### src/rtl/mem_pkg.sv
// Shared definitions for the data-memory path.
//   acc_size_t  : access size encoding shared by the store RMW unit and the
//                 downstream load formatter (2'b11 is treated as a word).
//   rmw_state_t : store RMW FSM state type and its state constants.
//   merge_word  : replaces the addressed byte/half lane of an old word.
package mem_pkg;

    typedef enum logic [1:0] {
        ACC_WORD = 2'b00,
        ACC_BYTE = 2'b01,
        ACC_HALF = 2'b10
    } acc_size_t;

    typedef logic [0:0] rmw_state_t;
    localparam rmw_state_t ST_IDLE  = 1'b0;
    localparam rmw_state_t ST_MERGE = 1'b1;

    // lane is the low two address bits. A half access uses only lane[1], so
    // an odd half address lands on the same half the load formatter picks.
    function automatic logic [31:0] merge_word(
        input logic [31:0] old_word,
        input logic [31:0] wdata,
        input acc_size_t   size,
        input logic [1:0]  lane
    );
        logic [31:0] result;
        result = old_word;
        case (size)
            ACC_BYTE: result[{lane, 3'b000} +: 8]        = wdata[7:0];
            ACC_HALF: result[{lane[1], 4'b0000} +: 16]   = wdata[15:0];
            default:  result                             = wdata;
        endcase
        return result;
    endfunction

endpackage

### src/rtl/store_rmw_unit_if.sv
// Bundle between the M stage, the store RMW unit and the single-port data RAM.
//   M-stage side : MemWrite, ByteAccessM, ALUResultM, WriteData (in), StallM,
//                  misaligned (out)
//   RAM side     : ram_rdata (in), ram_we, ram_addr, ram_wdata (out)
// slave  = the store RMW unit; master = the environment (pipeline + RAM).
interface store_rmw_unit_if #(
    parameter int ADDR_W = 32
);
    logic              MemWrite;
    logic [1:0]        ByteAccessM;
    logic [ADDR_W-1:0] ALUResultM;
    logic [31:0]       WriteData;
    logic [31:0]       ram_rdata;
    logic              ram_we;
    logic [ADDR_W-1:0] ram_addr;
    logic [31:0]       ram_wdata;
    logic              StallM;
    logic              misaligned;

    modport slave (
        input  MemWrite, ByteAccessM, ALUResultM, WriteData, ram_rdata,
        output ram_we, ram_addr, ram_wdata, StallM, misaligned
    );

    modport master (
        output MemWrite, ByteAccessM, ALUResultM, WriteData, ram_rdata,
        input  ram_we, ram_addr, ram_wdata, StallM, misaligned
    );
endinterface

### src/rtl/store_rmw_unit_merge.sv
// store_merge: purely combinational lane merge for sub-word stores.
//   old_word : word read back from the data RAM
//   wdata    : right-aligned store data
//   size     : access size (byte or half; anything else passes wdata through)
//   lane     : low two bits of the byte address
//   merged   : word to write back
module store_merge
    import mem_pkg::*;
(
    input  logic [31:0] old_word,
    input  logic [31:0] wdata,
    input  acc_size_t   size,
    input  logic [1:0]  lane,
    output logic [31:0] merged
);

    assign merged = merge_word(old_word, wdata, size, lane);

endmodule

### src/rtl/store_rmw_unit.sv
// store_rmw_unit: store-side front end for a data RAM without byte enables.
// Word stores and loads pass straight through. Byte/half stores take two
// cycles: read the word (pipeline stalled), then write back the merged word.
//   clk, rst_n : clock, asynchronous active-low reset
//   bus        : M-stage request/stall and data RAM port (slave modport)
//   rmw_count  : saturating count of completed RMW write-backs
module store_rmw_unit
    import mem_pkg::*;
#(
    parameter int ADDR_W = 32,
    parameter int CNT_W  = 16
)(
    input  logic             clk,
    input  logic             rst_n,
    store_rmw_unit_if.slave  bus,
    output logic [CNT_W-1:0] rmw_count
);

    rmw_state_t        state_reg, state_next;
    logic [ADDR_W-1:0] addr_reg;
    logic [1:0]        lane_reg;
    acc_size_t         size_reg;
    logic [31:0]       data_reg;
    logic [CNT_W-1:0]  count_reg;

    logic              sub_word;
    logic              start_rmw;
    logic [31:0]       merged;

    logic              ram_we_next;
    logic [ADDR_W-1:0] ram_addr_next;
    logic [31:0]       ram_wdata_next;
    logic              stall_next;
    logic              misaligned_next;

    assign sub_word  = bus.MemWrite &&
                       (bus.ByteAccessM == ACC_BYTE || bus.ByteAccessM == ACC_HALF);
    // In MERGE the M stage still shows the same store; only IDLE may start one.
    assign start_rmw = (state_reg == ST_IDLE) && sub_word;

    store_merge u_merge (
        .old_word (bus.ram_rdata),
        .wdata    (data_reg),
        .size     (size_reg),
        .lane     (lane_reg),
        .merged   (merged)
    );

    always_comb begin
        ram_we_next     = bus.MemWrite;
        ram_addr_next   = bus.ALUResultM;
        ram_wdata_next  = bus.WriteData;
        stall_next      = 1'b0;
        misaligned_next = 1'b0;
        state_next      = state_reg;

        if (state_reg == ST_MERGE) begin
            ram_we_next    = 1'b1;
            ram_addr_next  = addr_reg;
            ram_wdata_next = merged;
            state_next     = ST_IDLE;
        end else if (start_rmw) begin
            ram_we_next     = 1'b0;
            ram_addr_next   = {bus.ALUResultM[ADDR_W-1:2], 2'b00};
            stall_next      = 1'b1;
            misaligned_next = (bus.ByteAccessM == ACC_HALF) && bus.ALUResultM[0];
            state_next      = ST_MERGE;
        end

        // Outputs are forced quiet while reset is held, so an in-flight
        // write-back is dropped the moment reset asserts.
        if (!rst_n) begin
            ram_we_next     = 1'b0;
            ram_addr_next   = '0;
            ram_wdata_next  = '0;
            stall_next      = 1'b0;
            misaligned_next = 1'b0;
        end
    end

    assign bus.ram_we     = ram_we_next;
    assign bus.ram_addr   = ram_addr_next;
    assign bus.ram_wdata  = ram_wdata_next;
    assign bus.StallM     = stall_next;
    assign bus.misaligned = misaligned_next;
    assign rmw_count      = count_reg;

    always_ff @(posedge clk or negedge rst_n) begin
        if (!rst_n) begin
            state_reg <= ST_IDLE;
            addr_reg  <= '0;
            lane_reg  <= '0;
            size_reg  <= ACC_WORD;
            data_reg  <= '0;
            count_reg <= '0;
        end else begin
            state_reg <= state_next;
            if (start_rmw) begin
                addr_reg <= {bus.ALUResultM[ADDR_W-1:2], 2'b00};
                lane_reg <= bus.ALUResultM[1:0];
                size_reg <= acc_size_t'(bus.ByteAccessM);
                data_reg <= bus.WriteData;
            end
            if (state_reg == ST_MERGE && count_reg != {CNT_W{1'b1}}) begin
                count_reg <= count_reg + 1'b1;
            end
        end
    end

endmodule

### src/flat_wrapper.sv
// flat-port wrapper written by rule: the top's interface ports become plain ports
module store_rmw_unit_flat import mem_pkg::*;
#(
    parameter int ADDR_W = 32,
    parameter int CNT_W  = 16
)
  (clk, rst_n, rmw_count, bus_MemWrite, bus_ByteAccessM, bus_ALUResultM, bus_WriteData, bus_ram_rdata, bus_ram_we, bus_ram_addr, bus_ram_wdata, bus_StallM, bus_misaligned);
  store_rmw_unit_if #(.ADDR_W(ADDR_W)) bus_i ();
  input  logic clk;
  input  logic rst_n;
  output logic [CNT_W-1:0] rmw_count;
  input wire logic [$bits(bus_i.MemWrite)-1:0] bus_MemWrite;
  input wire logic [$bits(bus_i.ByteAccessM)-1:0] bus_ByteAccessM;
  input wire logic [$bits(bus_i.ALUResultM)-1:0] bus_ALUResultM;
  input wire logic [$bits(bus_i.WriteData)-1:0] bus_WriteData;
  input wire logic [$bits(bus_i.ram_rdata)-1:0] bus_ram_rdata;
  output wire logic [$bits(bus_i.ram_we)-1:0] bus_ram_we;
  output wire logic [$bits(bus_i.ram_addr)-1:0] bus_ram_addr;
  output wire logic [$bits(bus_i.ram_wdata)-1:0] bus_ram_wdata;
  output wire logic [$bits(bus_i.StallM)-1:0] bus_StallM;
  output wire logic [$bits(bus_i.misaligned)-1:0] bus_misaligned;
  assign bus_i.MemWrite = bus_MemWrite;
  assign bus_i.ByteAccessM = bus_ByteAccessM;
  assign bus_i.ALUResultM = bus_ALUResultM;
  assign bus_i.WriteData = bus_WriteData;
  assign bus_i.ram_rdata = bus_ram_rdata;
  assign bus_ram_we = bus_i.ram_we;
  assign bus_ram_addr = bus_i.ram_addr;
  assign bus_ram_wdata = bus_i.ram_wdata;
  assign bus_StallM = bus_i.StallM;
  assign bus_misaligned = bus_i.misaligned;
  store_rmw_unit #(.ADDR_W(ADDR_W), .CNT_W(CNT_W)) u_core (.clk(clk), .rst_n(rst_n), .bus(bus_i), .rmw_count(rmw_count));
endmodule
### config.mk
export PLATFORM = asap7
export DESIGN_NAME = store_rmw_unit_flat
export DESIGN_NICKNAME = d
export VERILOG_FILES = /design/src/rtl/mem_pkg.sv /design/src/rtl/store_rmw_unit_if.sv /design/src/rtl/store_rmw_unit_merge.sv /design/src/rtl/store_rmw_unit.sv /design/src/flat_wrapper.sv
export SDC_FILE = /design/constraint.sdc
export NUM_CORES = 1
export LEC_CHECK = 0
export BUFFER_PORTS_ARGS = -buffer_cell BUFx2_ASAP7_75t_R
export CAP_MARGIN = 20
export CORE_MARGIN = 0.75
export CORE_UTILIZATION = 48
export CORNER = BC
export DETAILED_ROUTE_END_ITERATION = 7
export GPL_TIMING_DRIVEN = 1
export PLACE_DENSITY = 0.79
export RECOVER_POWER = 100
export SETUP_SLACK_MARGIN = 40.0
export SLEW_MARGIN = 20
export SYNTH_ARGS = -nofsm -noshare
export SYNTH_HDL_FRONTEND = slang
export SYNTH_SLANG_ARGS = --single-unit
export TNS_END_PERCENT = 5
### constraint.sdc
# times in ps, capacitances in fF
create_clock -name clk -period 240 [get_ports clk]
set_clock_uncertainty 15 [all_clocks]
set_input_delay 48 -clock clk [delete_from_list [all_inputs] [get_ports clk]]
set_output_delay 48 -clock clk [all_outputs]
set_load 5 [all_outputs]
### asap7_excerpts/config.mk
# Some lines of asap7/config.mk
# The design's config.mk overrides what is set with ?=.
export DONT_USE_CELLS          = *x1p*_ASAP7* *xp*_ASAP7*
export DONT_USE_CELLS          += SDF* ICG*
export PLACE_DENSITY ?= 0.60
export MIN_ROUTING_LAYER       ?= M2
export MIN_CLK_ROUTING_LAYER   ?= M4
export MAX_ROUTING_LAYER       ?= M7
### asap7_excerpts/tech.lef
# Some lines of asap7/lef/asap7_tech_1x_201209.lef
LAYER M1
  TYPE ROUTING ;
  DIRECTION VERTICAL ;
  PITCH 0.036 ;
  WIDTH 0.018 ;
END M1
LAYER M2
  TYPE ROUTING ;
  DIRECTION HORIZONTAL ;
  WIDTH 0.018 ;
  PITCH 0.045 0.036 ;
END M2
LAYER M3
  TYPE ROUTING ;
  DIRECTION VERTICAL ;
  PITCH 0.036 ;
  WIDTH 0.018 ;
END M3
LAYER M4
  TYPE ROUTING ;
  DIRECTION HORIZONTAL ;
  PITCH 0.048 ;
  WIDTH 0.024 ;
END M4
LAYER M5
  TYPE ROUTING ;
  DIRECTION VERTICAL ;
  PITCH 0.048 ;
  WIDTH 0.024 ;
END M5
LAYER M6
  TYPE ROUTING ;
  DIRECTION HORIZONTAL ;
  PITCH 0.064 ;
  WIDTH 0.032 ;
END M6
LAYER M7
  TYPE ROUTING ;
  DIRECTION VERTICAL ;
  PITCH 0.064 ;
  WIDTH 0.032 ;
  TYPE ROUTING ;
  DIRECTION VERTICAL ;
END M7
# Some lines of asap7/lef/asap7sc7p5t_28_R_1x_220121a.lef
SITE asap7sc7p5t
  CLASS CORE ;
  SIZE 0.054 BY 0.270 ;
END asap7sc7p5t
### asap7_excerpts/setRC.tcl
# Some lines of asap7/setRC.tcl
# Resistance in kohm and capacitance in fF, per um of wire. Final timing uses extracted values instead.
set_layer_rc -layer M2 -resistance 4.62311E-02 -capacitance 1.84542E-01
set_layer_rc -layer M3 -resistance 3.63251E-02 -capacitance 1.53955E-01
set_layer_rc -layer M4 -resistance 2.03083E-02 -capacitance 1.89434E-01
set_layer_rc -layer M5 -resistance 1.93005E-02 -capacitance 1.71593E-01
set_layer_rc -layer M6 -resistance 1.18619E-02 -capacitance 1.76146E-01
set_layer_rc -layer M7 -resistance 1.25311E-02 -capacitance 1.47030E-01
set_wire_rc -signal -resistance 3.23151E-02 -capacitance 1.73323E-01
set_wire_rc -clock -resistance 5.13971E-02 -capacitance 1.44549E-01
### asap7_excerpts/cells.lib
/* Parts of the Liberty data used for synthesis and timing (excerpt, values as in the source). It
   holds, for a selection of cell families, the type with the most instances after synthesis of run
   1. It also covers part of the worst setup path after layout of run 1. Some of that path's arcs
   have their delay table, with only the index points near the path's slews and loads. Where several
   tables fit an arc's edges, the slowest sets its delay; tables that set no delay on this path are
   left out. All files have the units and conditions of the first. Everything else is left out. */
/* asap7/lib/NLDM/asap7sc7p5t_AO_RVT_FF_nldm_211120.lib.gz */
library (asap7sc7p5t_AO_RVT_FF_nldm_211120) {
  delay_model : table_lookup;
  capacitive_load_unit (1,ff);
  leakage_power_unit : "1pW";
  time_unit : "1ps";
  voltage_unit : "1V";
  nom_temperature : 0;
  nom_voltage : 0.77;
  operating_conditions (PVT_0P77V_0C) {
    process : 1;
    temperature : 0;
    voltage : 0.77;
  }
  lu_table_template (delay_template_7x7_x1) {
    variable_1 : input_net_transition;
    variable_2 : total_output_net_capacitance;
  }
  cell (AO21x1_ASAP7_75t_R) {
    area : 0.08748;
    leakage_power () {
      value : 82.0151;
    }
    pin (Y) {
      direction : output;
      function : "(A1 * A2) + (B)";
    }
    pin (A1) {
      direction : input;
      capacitance : 0.620008;
      rise_capacitance : 0.620008;
      fall_capacitance : 0.611597;
    }
    pin (A2) {
      direction : input;
      capacitance : 0.634173;
      rise_capacitance : 0.634173;
      fall_capacitance : 0.634001;
    }
    pin (B) {
      direction : input;
      capacitance : 0.634463;
      rise_capacitance : 0.626818;
      fall_capacitance : 0.634463;
    }
  }
  cell (AO221x1_ASAP7_75t_R) {
    area : 0.1458;
    pin (Y) {
      direction : output;
      function : "(A1 * A2) + (B1 * B2) + (C)";
      timing () {
        related_pin : "B1";
        timing_sense : positive_unate;
        timing_type : combinational;
        when : "(A1 * !A2 * B2 * !C)";
        cell_fall (delay_template_7x7_x1) {
          index_1 ("10, 20, 40, 80");
          index_2 ("0.72, 1.44, 2.88");
          values ( \
            "20.1739, 22.728, 26.9718", \
            "22.983, 25.516, 29.7602", \
            "27.4806, 30.0588, 34.447", \
            "33.7214, 36.3988, 40.7846" \
          );
        }
      }
    }
    pin (A1) {
      direction : input;
      capacitance : 0.524398;
      rise_capacitance : 0.51688;
      fall_capacitance : 0.524398;
    }
    pin (A2) {
      direction : input;
      capacitance : 0.490212;
      rise_capacitance : 0.487368;
      fall_capacitance : 0.490212;
    }
    pin (B1) {
      direction : input;
      capacitance : 0.570435;
      rise_capacitance : 0.570421;
      fall_capacitance : 0.570435;
    }
    pin (B2) {
      direction : input;
      capacitance : 0.537586;
      rise_capacitance : 0.537586;
      fall_capacitance : 0.532511;
    }
    pin (C) {
      direction : input;
      capacitance : 0.534412;
      rise_capacitance : 0.526688;
      fall_capacitance : 0.534412;
    }
  }
}
/* asap7/lib/NLDM/asap7sc7p5t_INVBUF_RVT_FF_nldm_220122.lib.gz */
library (asap7sc7p5t_INVBUF_RVT_FF_nldm_211120) {
  lu_table_template (delay_template_7x7_x1) {
    variable_1 : input_net_transition;
    variable_2 : total_output_net_capacitance;
  }
  cell (INVx2_ASAP7_75t_R) {
    area : 0.05832;
    pin (Y) {
      direction : output;
      function : "!A";
      timing () {
        related_pin : "A";
        timing_sense : negative_unate;
        timing_type : combinational;
        cell_fall (delay_template_7x7_x1) {
          index_1 ("20, 40, 80");
          index_2 ("2.88, 5.76");
          values ( \
            "9.84565, 14.151", \
            "12.6278, 18.3764", \
            "15.9492, 23.5895" \
          );
        }
      }
    }
    pin (A) {
      direction : input;
      capacitance : 1.32045;
      rise_capacitance : 1.31949;
      fall_capacitance : 1.32045;
    }
  }
}
/* asap7/lib/NLDM/asap7sc7p5t_OA_RVT_FF_nldm_211120.lib.gz */
library (asap7sc7p5t_OA_RVT_FF_nldm_211120) {
  lu_table_template (delay_template_7x7_x1) {
    variable_1 : input_net_transition;
    variable_2 : total_output_net_capacitance;
  }
  cell (OA211x2_ASAP7_75t_R) {
    area : 0.11664;
    pin (Y) {
      direction : output;
      function : "(A1 * B * C) + (A2 * B * C)";
      timing () {
        related_pin : "B";
        timing_sense : positive_unate;
        timing_type : combinational;
        when : "(A1 * A2 * C)";
        cell_fall (delay_template_7x7_x1) {
          index_1 ("5, 10");
          index_2 ("1.44, 2.88");
          values ( \
            "25.5709, 28.4498", \
            "27.1545, 30.0301" \
          );
        }
      }
    }
    pin (A1) {
      direction : input;
      capacitance : 0.541166;
      rise_capacitance : 0.536639;
      fall_capacitance : 0.541166;
    }
    pin (A2) {
      direction : input;
      capacitance : 0.570419;
      rise_capacitance : 0.570067;
      fall_capacitance : 0.570419;
    }
    pin (B) {
      direction : input;
      capacitance : 0.437017;
      rise_capacitance : 0.437017;
      fall_capacitance : 0.430291;
    }
    pin (C) {
      direction : input;
      capacitance : 0.447261;
      rise_capacitance : 0.447261;
      fall_capacitance : 0.439142;
    }
  }
  cell (OA21x2_ASAP7_75t_R) {
    area : 0.10206;
    leakage_power () {
      value : 118.393;
    }
    pin (Y) {
      direction : output;
      function : "(A1 * B) + (A2 * B)";
    }
    pin (A1) {
      direction : input;
      capacitance : 0.618357;
      rise_capacitance : 0.61012;
      fall_capacitance : 0.618357;
    }
    pin (A2) {
      direction : input;
      capacitance : 0.64849;
      rise_capacitance : 0.64849;
      fall_capacitance : 0.648421;
    }
    pin (B) {
      direction : input;
      capacitance : 0.636321;
      rise_capacitance : 0.636321;
      fall_capacitance : 0.629252;
    }
  }
}
/* asap7/lib/NLDM/asap7sc7p5t_SEQ_RVT_FF_nldm_220123.lib */
library (asap7sc7p5t_SEQ_RVT_FF_nldm_220123) {
  lu_table_template (delay_template_7x7) {
    variable_1 : input_net_transition;
    variable_2 : total_output_net_capacitance;
  }
  cell (DFFASRHQNx1_ASAP7_75t_R) {
    area : 0.37908;
    leakage_power () {
      value : 190.671;
    }
    pin (QN) {
      direction : output;
      function : "IQN";
      timing () {
        related_pin : "CLK";
        timing_sense : non_unate;
        timing_type : rising_edge;
        cell_rise (delay_template_7x7) {
          index_1 ("10, 20");
          index_2 ("2.88, 5.76, 11.52");
          values ( \
            "47.8334, 57.5094, 74.0094", \
            "50.5411, 60.2201, 76.7139" \
          );
        }
      }
    }
    pin (CLK) {
      direction : input;
      capacitance : 0.503152;
      rise_capacitance : 0.503152;
      fall_capacitance : 0.502958;
    }
    pin (D) {
      direction : input;
      capacitance : 0.623429;
      rise_capacitance : 0.623429;
      fall_capacitance : 0.620511;
    }
    pin (RESETN) {
      direction : input;
      capacitance : 0.802909;
      rise_capacitance : 0.802909;
      fall_capacitance : 0.800303;
    }
    pin (SETN) {
      direction : input;
      capacitance : 1.16446;
      rise_capacitance : 1.16211;
      fall_capacitance : 1.16446;
    }
    ff (IQN,IQNN) {
      clear : "!SETN";
      clocked_on : "CLK";
      next_state : "!D";
      preset : "!RESETN";
    }
  }
}
# Use of the excerpt's cells after synthesis of run 1

Instances and area:

| library cell     | number | total area (um^2) |
|---|---|---|
| AO21x1           | 91     | 7.961 |
| DFFASRHQNx1      | 83     | 31.464 |
| OA21x2           | 56     | 5.715 |
| OA211x2          | 43     | 5.016 |
| AO221x1          | 24     | 3.499 |
| INVx2            | 1      | 0.058 |
| other types (23) | 283    | 23.838 |
| all cells        | 581    | 77.551 |

# Worst setup path after layout of run 1, arc by arc

Loads are pin plus wire capacitance. Wire resistance can move a delay away from a plain table lookup.

Kind: reg2out
Launch clock arrival: 47.6 ps

Arc by arc:

| library cell | arc       | transitions  | wire delay to the input (ps) | slew at the input (ps) | fanout | load (fF) | arc delay (ps) |
|---|---|---|---|---|---|---|---|
| DFFASRHQNx1  | CLK -> QN | rise -> rise | 0.0                          | 18.5                   | 4      | 4.31      | 54.8 |
| INVx2        | A -> Y    | rise -> fall | 0.3                          | 36.8                   | 6      | 4.65      | 15.3 |
| AND2x4       | A -> Y    | fall -> fall | 0.5                          | 21.0                   | 5      | 4.11      | 20.3 |
| OA22x2       | B2 -> Y   | fall -> fall | 0.5                          | 9.4                    | 8      | 6.70      | 27.7 |
| AO221x1      | B1 -> Y   | fall -> fall | 0.9                          | 22.5                   | 1      | 0.71      | 23.5 |
| OA211x2      | B -> Y    | fall -> fall | 0.1                          | 9.0                    | 1      | 2.01      | 27.9 |
| BUFx6f       | A -> Y    | fall -> fall | 0.3                          | 12.8                   | 1      | 5.39      | 15.4 |

Data arrival time: 235.6 ps
Required time: 177.0 ps
Slack: -58.6 ps

==> out/results.txt, run 1 <==
status: finished with violations
failing checks: setup timing
HPWL after DPL: 1530 µm
worst setup path endpoint: bus_ram_wdata[11]
Slew Limit Headroom: 0.675
Hold Path Class: in -> async
non-filler cells, final: 996
CP arrival: 236 ps
IR drop worst, VDD: 0.00447 V
FP Rows: 46
clock insertion delay at the later pin of the skew report: 48 ps
pre-CTS setup slack: -7.63 ps
R2R setup slack: -1 ps
IO Count: 184
Placed Cells: 941
Die H: 14.2 µm
Setup CP Type: reg -> out
reg2reg path depth: 5
Fin. Hold Viols: 0
DRC: 0
Primary FF master, synth: DFFASRHQNx1
Die X: 14.2 µm
Reg2Reg Capture Point: u_core.rmw_count[5]$_DFFE_PN0P_
Largest register FFs: 32
Design Area, Final: 107 µm²
core area: 158 µm²
crit path launch: u_core.size_reg[0]$_DFFE_PN0P_
share of cells above drive strength 1: 0.507
final-report max-slew violation count: 0
Core Util, Final: 0.679
clk root buf: BUFx4
placed cell area: 98.8 µm²
Area growth syn-to-layout: 37.9%
Final Worst Setup Slack: -58.6 ps
Setup crit start kind: flop
Cell variety after synth: 29
antenna viol nets, final: 0
H-tree levels: 3
Longest Clk Path Bufs: 2
Iter 0 DRT Violations: 200
largest net degree at the start of global routing: 34
drt pass-1 iters: 4
CP endpoint kind: output port
gpl congestion: 0.589
Fmax achieved: 3350 MHz
die area: 202 µm²
first-pass GRT wire length: 3120 µm
n_diodes: 0
Routed WL: 2060 µm
Max-Cap Viols: 0
worst-path maximum fanout: 8
Worst EP required: 177 ps
Power Total: 2.00 mW
#FFs+latches synth: 83
number of global-route vias before repair: 6,635
initial core utilization: 0.492
Port Buffers: 183
Clock Sinks: 83
CTS Buf Count: 9
WL/cell: 2.06 µm
Worst-path clk slew: 19 ps
via count: 7,039
Seq/Total Area, Yosys: 0.406
syn_area_per_cell: 0.133 µm²
CTS tree: built
Total GRT Usage: 0.122
Syn. warnings: 1
Synth Instances: 581
endpoints failing setup: 66
DR vias/cell: 7.07
crit share post-route: 1.24
RSZ-0062 raised after global routing: yes
ys async rst share: 1.00
r2r startpoint: u_core.state_reg$_DFF_PN0_
commonest non-fill, non-tap cells in the layout: 183 x BUFx2, 89 x AO21x1, 83 x DFFASRHQNx1, 83 x TIEHIx1, 56 x OA21x2
most common cell after layout, fill and taps aside: BUFx2
pwr dens: 18,700 nW/µm²
leakage power: 58.2 nW
Worst Tran Pin Value: 104 ps
Post-Syn Area: 77.6 µm²
NumNets Final: 1,000
GR Overflow Total: 0
min Tclk post-route: 299 ps
## report_power, final
part	switching, mW	leakage (nW)	internal (mW)
Combinational	0.487	47.2	0.479
Clock	0.182	1.62	0.193
Sequential	0.0849	9.37	0.573
## cell usage after synthesis (all sizes together), types with 11 or more instances
cell type,instances,area [µm²]
XNOR2,11,1.84
BUF,43,3.28
OR3,21,1.87
OA211,43,5.02
INV,53,2.33
AO221,24,3.50
NOR2,39,3.41
AND2,43,3.76
AO21,91,7.96
NAND2,35,3.12
OA21,56,5.72
DFFASRHQN,83,31.5
## worst max-delay path, cell delays in order, from the launching register on
cell,delay [ps]
DFFASRHQNx1,55
INVx2,15
AND2x4,20
OA22x2,28
AO221x1,23
OA211x2,28
BUFx6f,15
## kinds of logic after synthesis
group | after synthesis | share of synthesized area
AO/OA/AOI/OAI | 229 | 0.311
AND/OR/NAND/NOR | 160 | 0.185
buffers and inverters | 96 | 0.0724
flip-flops | 83 | 0.406
XOR/XNOR | 12 | 0.0258
other | 1 | 0.000564
## area by class of cell
| class | instances | area [µm²] |
|---|---|---|
| Clock buffer | 14 | 1.81 |
| Clock inverter | 2 | 0.175 |
| Tap cell | 92 | 2.68 |
| Sequential cell | 83 | 31.5 |
| Fill cell | 814 | 50.7 |
| Tie cell | 83 | 3.63 |
| Multi-Input combinational cell | 402 | 40.8 |
| Timing Repair Buffer | 267 | 23.9 |
| Inverter | 53 | 2.43 |
## repair_timing
item                                   CTS  global route
endpoints found under the hold margin   36             1
setup endpoints to repair               89           120
resized for setup                       89            75
pin swaps                               41            31
setup buffers                            0             0
cloned                                   0             1
hold buffers                            36             2
## per-stage QoR
step	TNS, ps	hold WS, ps
final	-2745	2.44
after global routing	-3196	1.06
after CTS	-2695	1.37
after detailed placement	-116	25.0
after global placement	-68.0	24.1
after floorplan	0	16.1
## worst min path at each step
stage | start | end | slack, ps | cells after the start
floorplan | rst_n | u_core.addr_reg[10]$_DFFE_PN0P_ | 16 | 0
global placement | u_core.rmw_count[15]$_DFFE_PN0P_ | u_core.rmw_count[15]$_DFFE_PN0P_ | 24 | 1
detailed placement | u_core.rmw_count[15]$_DFFE_PN0P_ | u_core.rmw_count[15]$_DFFE_PN0P_ | 25 | 1
CTS | rst_n | u_core.data_reg[19]$_DFFE_PN0P_ | 1 | 2
global route | rst_n | u_core.data_reg[10]$_DFFE_PN0P_ | 1 | 2
finish | rst_n | u_core.data_reg[10]$_DFFE_PN0P_ | 2 | 2
## per-layer routing
| layer | vias to the layer above | routed length [µm] | global-route usage | part of all wire |
|---|---|---|---|---|
| M7 | - | 0 | 0 | 0 |
| M6 | 0 | 0 | 0 | 0 |
| M5 | 0 | 139 | 0.0543 | 0.068 |
| M4 | 163 | 230 | 0.0358 | 0.11 |
| M3 | 572 | 1050 | 0.254 | 0.51 |
| M2 | 3728 | 635 | 0.253 | 0.31 |
| M1 | 2576 | - | - | - |
No activity file was read; power rests on OpenSTA's default activity.
==> run 2: changes to the inputs <==
- REMOVE_ABC_BUFFERS: unset -> 1
==> run 2 against run 1 <==
The flow still finishes with violations (setup timing). Final area is 0.60% higher. Clock power shrank 10%. Worst setup slack worse by 0.26 ps. Via count decreased by 0.84%. Critical path type unchanged. First-iteration DRC count grew 16%.
==> out/results.txt, run 2 (synthesis results as in run 1) <==
status: finished with violations
failing checks: setup timing
Die H: 14.2 µm (unchanged)
Top Usage Layer GRT: M3
most common cell after layout, fill and taps aside: BUFx2
clock insertion delay at the later pin of the skew report: 48 ps (about the same)
Power Total: 1.97 mW (-1.3%)
Hold Path Class: in -> async
DR vias/cell: 6.99 (-1.1%)
WL/cell: 2.07 µm (+0.43%)
Die X: 14.2 µm (unchanged)
R2R setup slack: -10 ps (-8 ps)
initial core utilization: 0.492 (unchanged)
leakage power: 58.9 nW (+1.3%)
TNS Setup: -2628 ps (+117 ps)
Total GRT Usage: 0.126 (+0.00432)
M4 Use GR: 0.0439 (+0.00805)
reg2reg path depth: 6 (+1)
IO Count: 184 (unchanged)
RSZ-0062 raised after global routing: yes
Longest Clk Path Bufs: 2 (unchanged)
Slew Limit Headroom: 0.697 (+0.0224)
CP endpoint kind: output port
NumNets Final: 1,003 (+0.30%)
H-tree levels: 3 (unchanged)
crit share post-route: 1.25 (about the same)
Routed WL: 2070 µm (+0.73%)
gpl congestion: 0.595 (+1.0%)
drt pass-1 iters: 4 (unchanged)
Clock Sinks: 83 (unchanged)
largest net degree at the start of global routing: 49 (+44%)
GR Overflow Total: 0 (unchanged)
core area: 158 µm² (unchanged)
Hold WS: 1.32 ps (-1.13 ps)
Iter 0 DRT Violations: 231 (+16%)
share of cells above drive strength 1: 0.506 (-0.000573)
IR drop worst, VDD: 0.00473 V (+5.9%)
Setup CP Type: reg -> out
number of global-route vias before repair: 6,828 (+2.9%)
antenna viol nets, final: 0 (unchanged)
HPWL after DPL: 1510 µm (-1.1%)
CP arrival: 236 ps (about the same)
M3 Use GR: 0.266 (+0.0127)
clk root buf: BUFx4
via count: 6,980 (-0.84%)
M2 usage: 0.254 (+0.000617)
Port Buffers: 183 (unchanged)
CTS Buf Count: 9 (unchanged)
Max-Cap Viols: 0 (unchanged)
Fin. Hold Viols: 0 (unchanged)
Worst EP required: 177 ps (about the same)
endpoints failing setup: 82 (+24%)
pwr dens: 18,300 nW/µm² (-1.9%)
FP Rows: 46 (unchanged)
commonest non-fill, non-tap cells in the layout: 179 x BUFx2, 89 x AO21x1, 83 x DFFASRHQNx1, 83 x TIEHIx1, 56 x OA21x2
crit path launch: u_core.size_reg[0]$_DFFE_PN0P_
Area growth syn-to-layout: 38.7%
Worst-path clk slew: 20 ps (+2 ps)
n_diodes: 0 (unchanged)
Largest register FFs: 32 (unchanged)
Fmax achieved: 3350 MHz (about the same)
die area: 202 µm² (unchanged)
final-report max-slew violation count: 0 (unchanged)
Seq. cell area: 31.5 µm² (unchanged)
fillers: 805 (-1.1%)
first-pass GRT wire length: 3220 µm (+3.2%)
Reg2Reg Capture Point: u_core.data_reg[18]$_DFFE_PN0P_
Worst Tran Pin Value: 96.9 ps (-7.15 ps)
pre-CTS setup slack: -19.9 ps (-12.3 ps)
area occupied by multi-input gates: 41.2 µm² (+0.82%)
worst setup path endpoint: bus_ram_wdata[23]
CTS tree: built
Setup crit start kind: flop
worst-path maximum fanout: 5 (-3)
min Tclk post-route: 299 ps (+0.258 ps)
r2r startpoint: u_core.state_reg$_DFF_PN0_
DRC: 0 (unchanged)
Final Worst Setup Slack: -58.8 ps (-0.258 ps)
run 2: changes by cell type in the layout (fill, tap and decap cells not counted), sizes merged:
cell | previous run | this run
BUF | 281 | 283
INV | 55 | 56
run 2: final cells by class:
type / count / share of cell area
repair buffers: 270 / 0.228
well taps: 92 / 0.0249
tie cells: 83 / 0.0337
clock buffers: 13 / 0.0137
flip-flops and latches: 83 / 0.292
inverters: 53 / 0.0225
multi-input cells: 402 / 0.383
clock inverters: 3 / 0.00230
run 2: how the worst min path moves through the flow:
stage	to	slack, ps	depth (start not counted)	startpoint
after CTS	u_core.data_reg[10]$_DFFE_PN0P_	1	2	rst_n
final	u_core.data_reg[14]$_DFFE_PN0P_	1	2	rst_n
after floorplan	u_core.addr_reg[10]$_DFFE_PN0P_	16	0	rst_n
after global placement	u_core.rmw_count[15]$_DFFE_PN0P_	24	1	u_core.rmw_count[15]$_DFFE_PN0P_
after global routing	u_core.data_reg[12]$_DFFE_PN0P_	0.09	2	rst_n
after detailed placement	u_core.rmw_count[15]$_DFFE_PN0P_	25	1	u_core.rmw_count[15]$_DFFE_PN0P_
run 2: worst max-delay path, cell delays in order, from the launching register on:
cell and delay [ps]:
DFFASRHQNx1 52, BUFx3 18, AND3x4 19, BUFx6f 15, OR2x6 19, AO221x1 21, OA211x2 27, BUFx6f 15
run 2: what timing repair did:
action,CTS,global route
endpoints found under the hold margin,38,2
pin swaps,47,18
cloned,1,0
setup buffers,5,0
endpoints found under the setup margin,89,109
hold buffers,39,1
gates resized for setup,161,27
run 2: stage by stage:
stage / instances / utilization / area [µm²]
6_report: 999 / 0.683 / 108
4_1_cts: 998 / 0.683 / 108
2_1_floorplan: 620 / - / 77.9
3_5_place_dp: 937 / 0.625 / 98.5
5_1_grt: 999 / 0.683 / 108
3_3_place_gp: 937 / 0.625 / 98.5
run 2: power by group:
group	total [mW]	switching [mW]	internal [mW]
sequential	0.655	0.0817	0.573
combinational	0.982	0.496	0.486
clock	0.337	0.183	0.154
run 2: layer usage:
metal  wire, µm  vias up
M7            0        -
M6            0        0
M5          116        0
M4          271      115
M3         1030      566
M2          647     3718
M1            -     2581
==> run 3: changes to the inputs <==
- CTS_BUF_LIST: unset -> BUFx8_ASAP7_75t_R BUFx16f_ASAP7_75t_R
==> run 3 against run 2 <==
The flow still finishes with violations (setup timing). Global-route usage is 0.44 points lower. Final area decreased by 2.6%. Largest power group unchanged. Critical path type unchanged. Sequential share of layout area up 0.79 points. Sequential cell count did not move. Power increased by 1.2%. Sequential power about the same. First-iteration DRC count fell by 8.7%.
==> out/results.txt, run 3 (synthesis results as in run 1) <==
status: finished with violations
failing checks: setup timing
highest cell delay on the worst timing path: 49 ps (-3 ps)
Worst path most repeated cell: BUFx3
area occupied by multi-input gates: 41.2 µm² (unchanged)
crit share post-route: 1.21 (-0.0358)
most common cell after layout, fill and taps aside: BUFx2
WL/cell: 2.10 µm (+1.2%)
DRC: 0 (unchanged)
Worst Tran Pin Value: 97.8 ps (+0.877 ps)
Clock Sinks: 83 (unchanged)
gpl congestion: 0.595 (unchanged)
Iter 0 DRT Violations: 211 (-8.7%)
CP top delay family: buffers and inverters
CP endpoint kind: output port
Design Area, Final: 105 µm² (-2.6%)
Largest register FFs: 32 (unchanged)
Max-Cap Viols: 0 (unchanged)
CP arrival: 227 ps (-9 ps)
leakage power: 57.1 nW (-3.1%)
Worst EP required: 177 ps (about the same)
Area growth syn-to-layout: 35.1%
number of global-route vias before repair: 6,587 (-3.5%)
via count: 6,810 (-2.4%)
HPWL after DPL: 1510 µm (unchanged)
NumNets Final: 963 (-4.0%)
Slew Limit Headroom: 0.695 (-0.00274)
die area: 202 µm² (unchanged)
n_diodes: 0 (unchanged)
Total GRT Usage: 0.122 (-0.00441)
first-pass GRT wire length: 3120 µm (-3.1%)
Cell Chain, Critical Path: BUFx3 > AND3x4 > BUFx3 > NOR2x2 > AO221x1 > OA211x2 > BUFx4f
R2R setup slack: -10 ps (about the same)
H-tree levels: 3 (unchanged)
Die X: 14.2 µm (unchanged)
worst-path maximum fanout: 8 (+3)
Hold Path Class: in -> reg
final-report max-slew violation count: 0 (unchanged)
Die H: 14.2 µm (unchanged)
Setup CP Type: reg -> out
RSZ-0062 raised after global routing: yes
pre-CTS setup slack: -19.9 ps (unchanged)
IR drop worst, VDD: 0.00510 V (+7.8%)
Seq. cell area: 31.5 µm² (unchanged)
Fin. Hold Viols: 0 (unchanged)
WL M2: 640 µm (-1.1%)
Setup crit start kind: flop
DR vias/cell: 7.10 (+1.6%)
core area: 158 µm² (unchanged)
largest net degree at the start of global routing: 49 (unchanged)
M3 routed WL: 990 µm (-4.3%)
clk root buf: BUFx8
commonest non-fill, non-tap cells in the layout: 141 x BUFx2, 89 x AO21x1, 83 x DFFASRHQNx1, 83 x TIEHIx1, 56 x OA21x2
GR Overflow Total: 0 (unchanged)
Port Buffers: 183 (unchanged)
Critical path buffers and inverters: 3 (unchanged)
Final Worst Setup Slack: -50.2 ps (+8.60 ps)
M4 wire len: 262 µm (-3.3%)
endpoints failing setup: 75 (-8.5%)
initial core utilization: 0.492 (unchanged)
pwr dens: 19,100 nW/µm² (+3.9%)
clock insertion delay at the later pin of the skew report: 41 ps (-7 ps)
Fmax achieved: 3450 MHz (+3.0%)
FP Rows: 46 (unchanged)
CTS Buf Count: 9 (unchanged)
Longest Clk Path Bufs: 2 (unchanged)
share of cells above drive strength 1: 0.479 (-0.0274)
drt pass-1 iters: 4 (unchanged)
IO Count: 184 (unchanged)
placed cell area: 98.5 µm² (unchanged)
Routed WL: 2010 µm (-2.9%)
fillers: 812 (+0.87%)
antenna viol nets, final: 0 (unchanged)
Worst-path clk slew: 13 ps (-7 ps)
critical path's slowest cell: DFFASRHQNx1
CTS tree: built
min Tclk post-route: 290 ps (-8.60 ps)
## run 3: changes by cell type in the layout (fill, tap and decap cells not counted), sizes merged
cell	delta
BUF	-43
INV	+3
## run 3: area by class of cell
type,instances,area share
Tap cell,92,0.0256
Clock inverter,6,0.00376
Sequential cell,83,0.300
Timing Repair Buffer,230,0.203
Clock buffer,10,0.0167
Tie cell,83,0.0347
Inverter,53,0.0227
Multi-Input combinational cell,402,0.393
## run 3: where the power goes
| part | leakage [nW] | internal (mW) | total, mW | switching [mW] |
|---|---|---|---|---|
| sequential | 9.37 | 0.576 | 0.658 | 0.0815 |
| clock | 1.77 | 0.198 | 0.390 | 0.191 |
| combinational | 46.0 | 0.463 | 0.950 | 0.487 |
## run 3: final timing paths
path	start	endpoint	cells after the start
worst max-delay path	u_core.size_reg[0]$_DFFE_PN0P_	bus_ram_wdata[14]	7
worst min-delay path	bus_ALUResultM[12]	u_core.addr_reg[12]$_DFFE_PN0P_	2
worst max register to register	u_core.state_reg$_DFF_PN0_	u_core.data_reg[16]$_DFFE_PN0P_	6
worst min register to register	u_core.rmw_count[15]$_DFFE_PN0P_	u_core.rmw_count[15]$_DFFE_PN0P_	1
max in group asynchronous	rst_n	u_core.data_reg[25]$_DFFE_PN0P_	3
min in group asynchronous	rst_n	u_core.data_reg[10]$_DFFE_PN0P_	2
## run 3: worst register-to-register path: stages, from the launching register on
cell	delay (ps)
DFFASRHQNx1	51
BUFx2	34
NAND2x1	21
INVx1	17
BUFx4	46
AND2x2	43
AO21x1	16
## run 3: timing repair
action / 4_1_cts / 5_1_grt
resized for setup: 151 / 10
pin swaps: 47 / 12
hold endpoints to repair: 0 / 0
setup endpoints to repair: 83 / 90
hold buffers: 0 / 0
cloned: 1 / 0
setup buffers: 5 / 0
## run 3: metrics by stage
step / setup TNS (ps) / power [mW] / utilization / instances / hold WS [ps]
2_1_floorplan: -26380 / 1.29 / - / 620 / 16.1
3_3_place_gp: -285 / 1.52 / 0.625 / 937 / 24.2
3_5_place_dp: -353 / 1.54 / 0.625 / 937 / 24.6
4_1_cts: -2015 / 2.00 / 0.667 / 959 / 3.58
5_1_grt: -2507 / 2.05 / 0.665 / 959 / 2.77
6_report: -2076 / 2.00 / 0.665 / 959 / 5.13
## run 3: layer usage
| layer | part of all wire | vias to the layer above | track usage |
|---|---|---|---|
| M5 | 0.058 | 0 | 0.0534 |
| M7 | 0 | - | 0 |
| M6 | 0 | 0 | 0 |
| M3 | 0.49 | 536 | 0.250 |
| M4 | 0.13 | 114 | 0.0435 |
| M1 | - | 2500 | - |
| M2 | 0.32 | 3660 | 0.251 |
